**src/rtl/sort_peak_serializer.sv**
```systemverilog
// Captures a sorted frame from the bitonic sorter, streams its TOP_K largest entries over valid/ready,
// then pulses sort_restart. Optional threshold gating is enabled by defining PEAK_THRESHOLD_EN.
module sort_peak_serializer #(
  parameter int SIZE           = 16,
  parameter int TOP_K          = 4,
  parameter int LARGEST_AT_TOP = 1,
  parameter int NETWORK_WIDTH  = 16,
  parameter int INDEX_WIDTH    = $clog2(SIZE),
  localparam int RW            = (TOP_K > 1) ? $clog2(TOP_K) : 1
) (
  input  logic                                clk,
  input  logic                                reset,
  input  logic                                sort_done,
  input  logic [SIZE-1:0][NETWORK_WIDTH-1:0]  sort_data_in,
  input  logic [SIZE-1:0][INDEX_WIDTH-1:0]    sort_index_in,
  output logic                                sort_restart,
  output logic                                peak_valid,
  input  logic                                peak_ready,
  output logic [NETWORK_WIDTH-1:0]            peak_data,
  output logic [INDEX_WIDTH-1:0]              peak_index,
  output logic [RW-1:0]                       peak_rank,
  output logic                                peak_last,
`ifdef PEAK_THRESHOLD_EN
  input  logic [NETWORK_WIDTH-1:0]            peak_threshold,
  output logic                                frame_empty,
`endif
  output logic [15:0]                         frame_count
);

  localparam int LW = (SIZE > 1) ? $clog2(SIZE) : 1;

  typedef enum logic [1:0] {WAIT_DONE, EMIT, RESTART} state_t;

  state_t                               state_q, state_d;
  logic                                 armed_q, armed_d;
  logic [SIZE-1:0][NETWORK_WIDTH-1:0]   data_buf_q, data_buf_d;
  logic [SIZE-1:0][INDEX_WIDTH-1:0]     index_buf_q, index_buf_d;
  logic [RW-1:0]                        rank_q, rank_d;
  logic [15:0]                          count_q, count_d;
  logic                                 valid_q, valid_d;
  logic [NETWORK_WIDTH-1:0]             data_q, data_d;
  logic [INDEX_WIDTH-1:0]               index_q, index_d;
  logic                                 last_q, last_d;
  logic                                 restart_q, restart_d;
`ifdef PEAK_THRESHOLD_EN
  logic [NETWORK_WIDTH-1:0]             thr_q, thr_d;
  logic                                 empty_q, empty_d;
  logic [NETWORK_WIDTH-1:0]             src_thr;
`endif

  logic                                 present;
  int                                   next_rank;
  logic [SIZE-1:0][NETWORK_WIDTH-1:0]   src_data;
  logic [SIZE-1:0][INDEX_WIDTH-1:0]     src_index;

  // Rank 0 is always the largest entry, wherever the sorter placed it.
  function automatic logic [LW-1:0] lane_of(input int rank);
    int lane;
    lane = (LARGEST_AT_TOP != 0) ? (SIZE - 1 - rank) : rank;
    if (lane < 0) lane = 0;
    if (lane > SIZE - 1) lane = SIZE - 1;
    return LW'(lane);
  endfunction

  always_comb begin
    state_d     = state_q;
    armed_d     = armed_q;
    data_buf_d  = data_buf_q;
    index_buf_d = index_buf_q;
    rank_d      = rank_q;
    count_d     = count_q;
    valid_d     = valid_q;
    data_d      = data_q;
    index_d     = index_q;
    last_d      = last_q;
    restart_d   = 1'b0;
    present     = 1'b0;
    next_rank   = 0;
    src_data    = data_buf_q;
    src_index   = index_buf_q;
`ifdef PEAK_THRESHOLD_EN
    thr_d       = thr_q;
    empty_d     = 1'b0;
    src_thr     = thr_q;
`endif

    case (state_q)
      WAIT_DONE: begin
        if (!sort_done) begin
          armed_d = 1'b1;
        end else if (armed_q) begin
          armed_d     = 1'b0;
          data_buf_d  = sort_data_in;
          index_buf_d = sort_index_in;
          rank_d      = '0;
          src_data    = sort_data_in;
          src_index   = sort_index_in;
`ifdef PEAK_THRESHOLD_EN
          thr_d   = peak_threshold;
          src_thr = peak_threshold;
          if (sort_data_in[lane_of(0)] > peak_threshold) begin
            present = 1'b1;
          end else begin
            empty_d   = 1'b1;
            count_d   = count_q + 16'd1;
            restart_d = 1'b1;
            state_d   = RESTART;
          end
`else
          present = 1'b1;
`endif
        end
      end
      EMIT: begin
        if (valid_q && peak_ready) begin
          if (last_q) begin
            valid_d   = 1'b0;
            last_d    = 1'b0;
            restart_d = 1'b1;
            count_d   = count_q + 16'd1;
            state_d   = RESTART;
          end else begin
            present   = 1'b1;
            next_rank = int'(rank_q) + 1;
          end
        end
      end
      RESTART: state_d = WAIT_DONE;
      default: state_d = WAIT_DONE;
    endcase

    // Payload is registered, so the lookahead for peak_last is made from the source vector here.
    if (present) begin
      state_d = EMIT;
      valid_d = 1'b1;
      rank_d  = RW'(next_rank);
      data_d  = src_data[lane_of(next_rank)];
      index_d = src_index[lane_of(next_rank)];
      last_d  = (next_rank >= TOP_K - 1);
`ifdef PEAK_THRESHOLD_EN
      if (!last_d && !(src_data[lane_of(next_rank + 1)] > src_thr)) last_d = 1'b1;
`endif
    end
  end

  always_ff @(posedge clk) begin
    if (reset) begin
      state_q     <= WAIT_DONE;
      armed_q     <= 1'b0;
      data_buf_q  <= '0;
      index_buf_q <= '0;
      rank_q      <= '0;
      count_q     <= '0;
      valid_q     <= 1'b0;
      data_q      <= '0;
      index_q     <= '0;
      last_q      <= 1'b0;
      restart_q   <= 1'b0;
`ifdef PEAK_THRESHOLD_EN
      thr_q       <= '0;
      empty_q     <= 1'b0;
`endif
    end else begin
      state_q     <= state_d;
      armed_q     <= armed_d;
      data_buf_q  <= data_buf_d;
      index_buf_q <= index_buf_d;
      rank_q      <= rank_d;
      count_q     <= count_d;
      valid_q     <= valid_d;
      data_q      <= data_d;
      index_q     <= index_d;
      last_q      <= last_d;
      restart_q   <= restart_d;
`ifdef PEAK_THRESHOLD_EN
      thr_q       <= thr_d;
      empty_q     <= empty_d;
`endif
    end
  end

  assign sort_restart = restart_q;
  assign peak_valid   = valid_q;
  assign peak_data    = data_q;
  assign peak_index   = index_q;
  assign peak_rank    = rank_q;
  assign peak_last    = last_q;
  assign frame_count  = count_q;
`ifdef PEAK_THRESHOLD_EN
  assign frame_empty  = empty_q;
`endif

endmodule

```
**config.mk**
```make
export PLATFORM = asap7
export DESIGN_NAME = sort_peak_serializer
export DESIGN_NICKNAME = d
export VERILOG_FILES = /design/src/rtl/sort_peak_serializer.sv
export SDC_FILE = /design/constraint.sdc
export NUM_CORES = 1
export LEC_CHECK = 0
export BUFFER_PORTS_ARGS = -buffer_cell BUFx2_ASAP7_75t_R
export CORE_MARGIN = 3
export CORE_UTILIZATION = 47
export CORNER = WC
export CTS_CLUSTER_DIAMETER = 30
export DETAILED_ROUTE_END_ITERATION = 8
export MAX_ROUTING_LAYER = M5
export PLACE_DENSITY_LB_ADDON = 0.2
export SYNTH_ARGS = -nofsm -noshare
export SYNTH_HDL_FRONTEND = slang
export SYNTH_SLANG_ARGS = --single-unit
```
**constraint.sdc**
```tcl
# times in ps, capacitances in fF
create_clock -name clk -period 550 [get_ports clk]
set_input_delay 110 -clock clk [delete_from_list [all_inputs] [get_ports clk]]
set_output_delay 110 -clock clk [all_outputs]
set_load 0.5 [all_outputs]
```
==> results of run 1 <==
[area by class of cell]
cell class                 instances  area, µm²  area share (%)
clock buffer                      23       5.12            4.05
sequential                       144       42.0            33.3
clock inverter                     8      0.729           0.577
multi-input combinational        486       55.7            44.1
inverter                         147       6.50            5.15
timing repair buffer             170       13.0            10.3
tap                              112       3.27            2.59
[how the worst min path moves through the flow]
stage	end	slack (ps)	depth (start not counted)
5_1_grt	index_buf_q[48]	29	2
2_1_floorplan	frame_count[14]	81	1
4_1_cts	index_buf_q[51]	34	2
3_3_place_gp	frame_count[14]	87	1
6_report	index_buf_q[48]	38	2
3_5_place_dp	frame_count[14]	88	1
[worst max-delay path, stage by stage, from the launching register on]
cell and delay (ps):
DFFHQNx1 98, INVx1 33, AND5x1 102, AND3x1 58, OR2x2 93, OA31x2 78
[cell usage after synthesis]
library cell,n,area [µm²]
OR5x1,4,0.467
NAND2x1,11,0.962
BUFx2,105,7.65
OR2x2,23,2.01
AND3x1,17,1.49
AND4x1,82,8.37
NAND2x2,1,0.146
NOR3x1,1,0.160
OR3x1,27,2.36
OAI21x1,8,0.933
AO21x1,49,4.29
DFFHQNx1,144,42.0
AO211x2,5,1.17
XOR2x2,1,0.160
OA31x2,35,7.65
NOR2x1,22,1.92
OA21x2,38,3.88
AND2x2,52,4.55
OR4x1,3,0.306
AND3x2,3,0.306
BUFx6f,2,0.292
OA211x2,60,7.00
XNOR2x2,2,0.321
INVx1,147,6.43
AND5x1,1,0.117
AOI221x1,20,4.08
AOI21x1,1,0.117
BUFx3,5,0.437
AO221x1,20,2.92
[power breakdown]
group	switching, mW	internal [mW]
logic	0.0412	0.0386
clock network	0.101	0.160
registers	0.00395	0.261
[layer usage]
metal	track usage, %	wire [µm]
M3	12.1	1170
M6	-	0
M4	3.57	356
M5	2.88	173
M7	-	0
M2	16.5	1120
[registers in the layout, indices dropped and copies added (netlist names)]
signal        flops
index_buf_q      20
peak_valid        1
peak_data        16
data_buf_q       80
peak_last         1
peak_rank         2
peak_index        4
sort_restart      1
frame_count      16
armed_q           1
state_q           2
[cells by family (layout without fill, tap and decap cells)]
| kind of cell | Yosys count | count (layout) | synth area share (%) |
|---|---|---|---|
| flops | 144 | 144 | 37.3 |
| compound gates | 236 | 236 | 28.5 |
| simple gates | 247 | 247 | 20.6 |
| buf+inv | 259 | 348 | 13.2 |
| xor+xnor | 3 | 3 | 0.428 |
==> metrics.cfg, run 1 <==
[drt]
postRouteAntennaNets=0
drc=0
vias=8114
wl_per_cell_um=2.58
avgViaCountPerCell=7.44
drtIter0Drc=376
dr.pass1.iters=4
routed_wl_um=2810

[grt]
grt_pass1_wl_um=4090
grt_overflow=0
grt_max_degree=60
grt_pass1_vias=7206
track_usage_pct=9.23

[timing]
worst_slack_ps=54.8
holdWs_ps=37.8
fin_crit_sh_pct=90.0
slew_headroom_pct=31.4
finalSetupTns_ps=0
finalCriticalPeriod_ps=495
finalSetupViolCount=0
hold_viol=0
max_freq_mhz=2020
tightest_slew_ps=219
slew_violations=0
rsz0062_at_grt=no
clock_skew_ps=9.63

[critical_path]
cp.arrival_ps=594
path_max_fanout=20
worstReg2RegStart=peak_valid
reg2reg_to=peak_index[3]
r2r_slack_ps=55
crit_end=peak_index[3]
critical_path_class=register to register
required_ps=649
start_kind=register
rr_worst_depth=5
crit_path_end_kind=register
critPathLaunch=peak_valid

[power_and_ir_drop]
power_mw=0.607
p_leak_nw=1660
peakVddDrop_v=0.00195
power-per-cell-area_nw_per_um2=4810

[synthesis]
synth.distinct_cells=29
yosysSeqAreaShare_pct=37.3
syn_area_um2=112
yosys_warnings=1
ys_ff_latch=144
avgSynthCellArea_um2=0.127
syn_inst=889
synthesis.nets=1213

[clock_tree]
cts_hold_buf=0
clock-root-buffer=BUFx4
clock_latency_ps=125
h-tree-depth=4
post-cts-setup-buffers=0
ctsResizeCount=0
cts_tree=built
cts_buffers=17
cts.sinks=144
clk_path_buf_depth=2
clk_pin_slew_ps=23

[flow_run]
maxCapViolCount=0

[final_layout]
layout-drive-gt1-share_pct=43.3
fin_cells=1090
nets=1290
n_fill_cell=1257
final_cell_mix=BUFx2, INVx1, DFFHQNx1
area_delta_synth_final_pct=12.2
final_util_pct=54.1
design_area_um2=126
n_antenna_cell=0
final_common_cell=BUFx2

[place]
gp_congestion=0.576
post-place-cells=1059
portBuffers=144
dp_slack_ps=49.9
dp_hpwl_um=2070
place_area_um2=120

[floorplanning]
fp.dieArea_um2=461
io_pins=365
start_util_pct=48.2
die_h_um=21.5
rows=56
floorplan.die.width_um=21.5
core-area_um2=234

[worst_hold_path]
min_path_type=primary input to register
min-delay-start=sort_index_in[48]

[outcome]
outcome=finished clean

Power figures use the tool's default switching activity.
==> run 2: changes to the inputs <==
Clock period 550 ps to 590 ps, I/O delays scaled along.
==> metrics.cfg, run 2 (synthesized netlist as in run 1, its figures left out) <==
[final_layout]
multi_input_area_um2=55.7
nets=1288
reg.largest.list=data_buf_q (80), index_buf_q (20)
final_common_cell=BUFx2
fin_cells=1089
largest_register_ffs=80
n_antenna_cell=0
area_delta_synth_final_pct=12.1
top_register=data_buf_q
final_util_pct=54.0
layout-drive-gt1-share_pct=43.2
n_fill_cell=1272
design_area_um2=126
final_cell_mix=BUFx2, INVx1, DFFHQNx1
register_area_um2=42.0

[clock_tree]
ctsResizeCount=0
cts_hold_buf=0
clk_pin_slew_ps=23
clk_path_buf_depth=2
cts_tree=built
post-cts-setup-buffers=0
cts.sinks=144
clock-root-buffer=BUFx4
clock_latency_ps=124
h-tree-depth=4
cts_buffers=17

[timing]
clock_skew_ps=8.05
tightest_slew_ps=224
slew_headroom_pct=30.1
finalCriticalPeriod_ps=532
rsz0062_at_grt=no
slew_violations=0
holdWs_ps=44.2
max_freq_mhz=1880
fin_crit_sh_pct=90.2
finalSetupViolCount=0
finalSetupTns_ps=0
hold_viol=0
worst_slack_ps=57.6

[drt]
dr.pass1.iters=4
wl_per_cell_um=2.60
avgViaCountPerCell=7.39
postRouteAntennaNets=0
vias=8049
routed_wl_um=2830
drtIter0Drc=256
drc=0

[floorplanning]
floorplan.die.width_um=21.5
rows=56
start_util_pct=48.2
fp.dieArea_um2=461
io_pins=365
core-area_um2=234
die_h_um=21.5

[critical_path]
path_cells=INVx1 > AND5x1 > AND3x1 > BUFx2 > AOI221x1 > OA31x2
cp_slowest_cell=DFFHQNx1
cpPeakStageDelay_ps=104
required_ps=704
start_kind=register
path_max_fanout=20
crit_path_end_kind=register
critical_path_class=register to register
cp.arrival_ps=646

[grt]
grt_util_m3_pct=12.6
track_usage_pct=9.35
grt_overflow=0
grt_pass1_vias=7285
use_m2_pct=16.4
use_m4_pct=3.53
grt_busiest_layer=M2
grt_pass1_wl_um=4150
grt_max_degree=61

[place]
dp_slack_ps=62.2
place_area_um2=120
portBuffers=144
post-place-cells=1057
dp_hpwl_um=2100
gp_congestion=0.579

[power_and_ir_drop]
swShare_pct=23.1
pwr-share-clk_pct=43.3
p_leak_nw=1660
p_sw_mw=0.131
peakVddDrop_v=0.00175
power-per-cell-area_nw_per_um2=4510
p_int_mw=0.437
power_frac_comb_pct=13.2
seq_power_share_pct=43.4
power_mw=0.569

[worst_hold_path]
min_path_type=primary input to register

[flow_run]
maxCapViolCount=0

[outcome]
outcome=finished clean

[run 2: area by class of cell]
class | count | area share [%]
repair buffers | 168 | 10.1
multi-input cells | 486 | 44.1
inverters | 147 | 5.15
well taps | 112 | 2.59
flip-flops and latches | 144 | 33.3
clock inverters | 4 | 0.254
clock buffers | 28 | 4.48
[run 2: path summary, 6_finish.rpt]
path	from	endpoint	slack (ps)	cells past startpoint
max	state_q[0]	peak_index[2]	58	6
max reg2reg	state_q[0]	peak_index[2]	58	6
min	sort_index_in[48]	index_buf_q[48]	44	2
min reg2reg	frame_count[14]	frame_count[14]	85	1
[run 2: power by group through the flow]
stage | combinational [mW] | sequential (mW) | clock, mW
5_1_grt | 0.0793 | 0.248 | 0.256
3_3_place_gp | 0.0747 | 0.255 | 0
2_1_floorplan | 0.0602 | 0.254 | 0
4_1_cts | 0.0755 | 0.247 | 0.248
3_5_place_dp | 0.0752 | 0.255 | 0
6_report | 0.0754 | 0.247 | 0.247
[run 2: critical path, delay by kind of cell (launching register included)]
kind	cells	cell delay [ps]
AND/OR/NAND/NOR	2	163
buffers and inverters	2	129
AO/OA/AOI/OAI	2	119
flip-flops	1	104
[run 2: per-layer routing]
layer / up-vias / share of wire, % / wire, µm
M7: - / 0 / 0
M6: 0 / 0 / 0
M5: 0 / 6.0 / 170
M4: 101 / 11 / 319
M3: 451 / 42 / 1190
M2: 4279 / 40 / 1150
M1: 3218 / - / -
==> run 3: changes to the inputs <==
Clock period 590 ps to 680 ps, I/O delays scaled along.
==> metrics.cfg, run 3 (synthesized netlist as in run 1, its figures left out) <==
[final_layout]
reg.largest.list=data_buf_q (80), index_buf_q (20)
area_delta_synth_final_pct=12.0
design_area_um2=126
top_register=data_buf_q
final_cell_mix=BUFx2, INVx1, DFFHQNx1
n_antenna_cell=0
layout-drive-gt1-share_pct=42.9
largest_register_ffs=80
nets=1283
final_common_cell=BUFx2
n_fill_cell=1255

[drt]
postRouteAntennaNets=0
highest_layer=M5
avgViaCountPerCell=7.36
wl_per_cell_um=2.62
wl_m2_um=1140
routed_wl_um=2840
dr.pass1.iters=4
wl_m3_um=1210
drtIter0Drc=348
dr_wl_m4_um=333
drc=0
vias=7975

[flow_run]
maxCapViolCount=0

[worst_hold_path]
hold_depth=2
min_path_type=primary input to register
min-delay-start=sort_index_in[48]
holdPathEnd=index_buf_q[48]

[timing]
fin_crit_sh_pct=78.9
max_freq_mhz=1860
finalSetupViolCount=0
slew_headroom_pct=28.1
hold_viol=0
finalSetupTns_ps=0
slew_violations=0
tightest_slew_ps=230
worst_slack_ps=144
holdWs_ps=61.8
rsz0062_at_grt=no
clock_skew_ps=7.56
finalCriticalPeriod_ps=536

[floorplanning]
die_h_um=21.5
fp.dieArea_um2=461
core-area_um2=234
rows=56
io_pins=365
floorplan.die.width_um=21.5
start_util_pct=48.2

[clock_tree]
cts_tree=built
cts.sinks=144
ctsResizeCount=0
h-tree-depth=4
cts_hold_buf=0
clock-root-buffer=BUFx4
clk_pin_slew_ps=23
clock_latency_ps=124
cts_buffers=17
clk_path_buf_depth=2
post-cts-setup-buffers=0

[critical_path]
critPathLaunch=armed_q
cp.arrival_ps=638
start_kind=register
crit_path_end_kind=register
path_max_fanout=40
critical_path_class=register to register
r2r_slack_ps=144
reg2reg_to=peak_data[11]
required_ps=782
worstReg2RegStart=armed_q
rr_worst_depth=6

[place]
dp_hpwl_um=2050
gp_congestion=0.569
dp_slack_ps=130
place_area_um2=120
portBuffers=144

[grt]
track_usage_pct=9.37
grt_max_degree=74
grt_pass1_vias=7245
grt_pass1_wl_um=4160
grt_overflow=0

[power_and_ir_drop]
p_leak_nw=1650
power_mw=0.505
power-per-cell-area_nw_per_um2=4010
peakVddDrop_v=0.00164

[outcome]
outcome=finished clean

## run 3: cell count changes in the layout (fill, tap and decap cells not counted), sizes merged
cell	before	now
BUF	196	188
INV	151	154
## run 3: area by class of cell
class                           instances  area, µm²  area share [%]
Clock buffer                           25       5.70            4.53
Tap cell                              112       3.27            2.59
Multi-Input combinational cell        486       55.7            44.2
Clock inverter                          7      0.598           0.475
Timing Repair Buffer                  163       12.2            9.68
Inverter                              147       6.50            5.16
Sequential cell                       144       42.0            33.3
## run 3: stage by stage
step / std cells / util, %
floorplan: 889 / -
global placement: 1052 / 51.2
detailed placement: 1052 / 51.2
CTS: 1084 / 53.9
global route: 1084 / 53.9
finish: 1084 / 53.9
## run 3: power breakdown
group / switching, mW / internal [mW] / leakage, nW / total [mW]
Clock: 0.0814 / 0.144 / 130 / 0.225
Combinational: 0.0333 / 0.0307 / 1150 / 0.0651
Sequential: 0.00327 / 0.211 / 375 / 0.214
## run 3: worst max-delay path by stage
stage          slack (ps)  depth (start not counted)             end
2_1_floorplan         198                          8    peak_data[5]
3_3_place_gp          133                          6  frame_count[8]
3_5_place_dp          130                          6  frame_count[8]
4_1_cts               143                          6   peak_index[2]
5_1_grt               123                          6   peak_index[2]
6_report              144                          6   peak_data[11]
## run 3: critical path: stages (launching register included)
cell and delay, ps:
DFFHQNx1 90, BUFx2 89, OR3x1 51, BUFx2 115, AO21x1 65, OA211x2 48
OA31x2 40
## run 3: metal layers
metal	global-route usage, %	vias up
M2	16.2	4206
M6	-	0
M7	-	-
M5	3.11	0
M4	3.45	97
M3	12.7	464
M1	-	3208
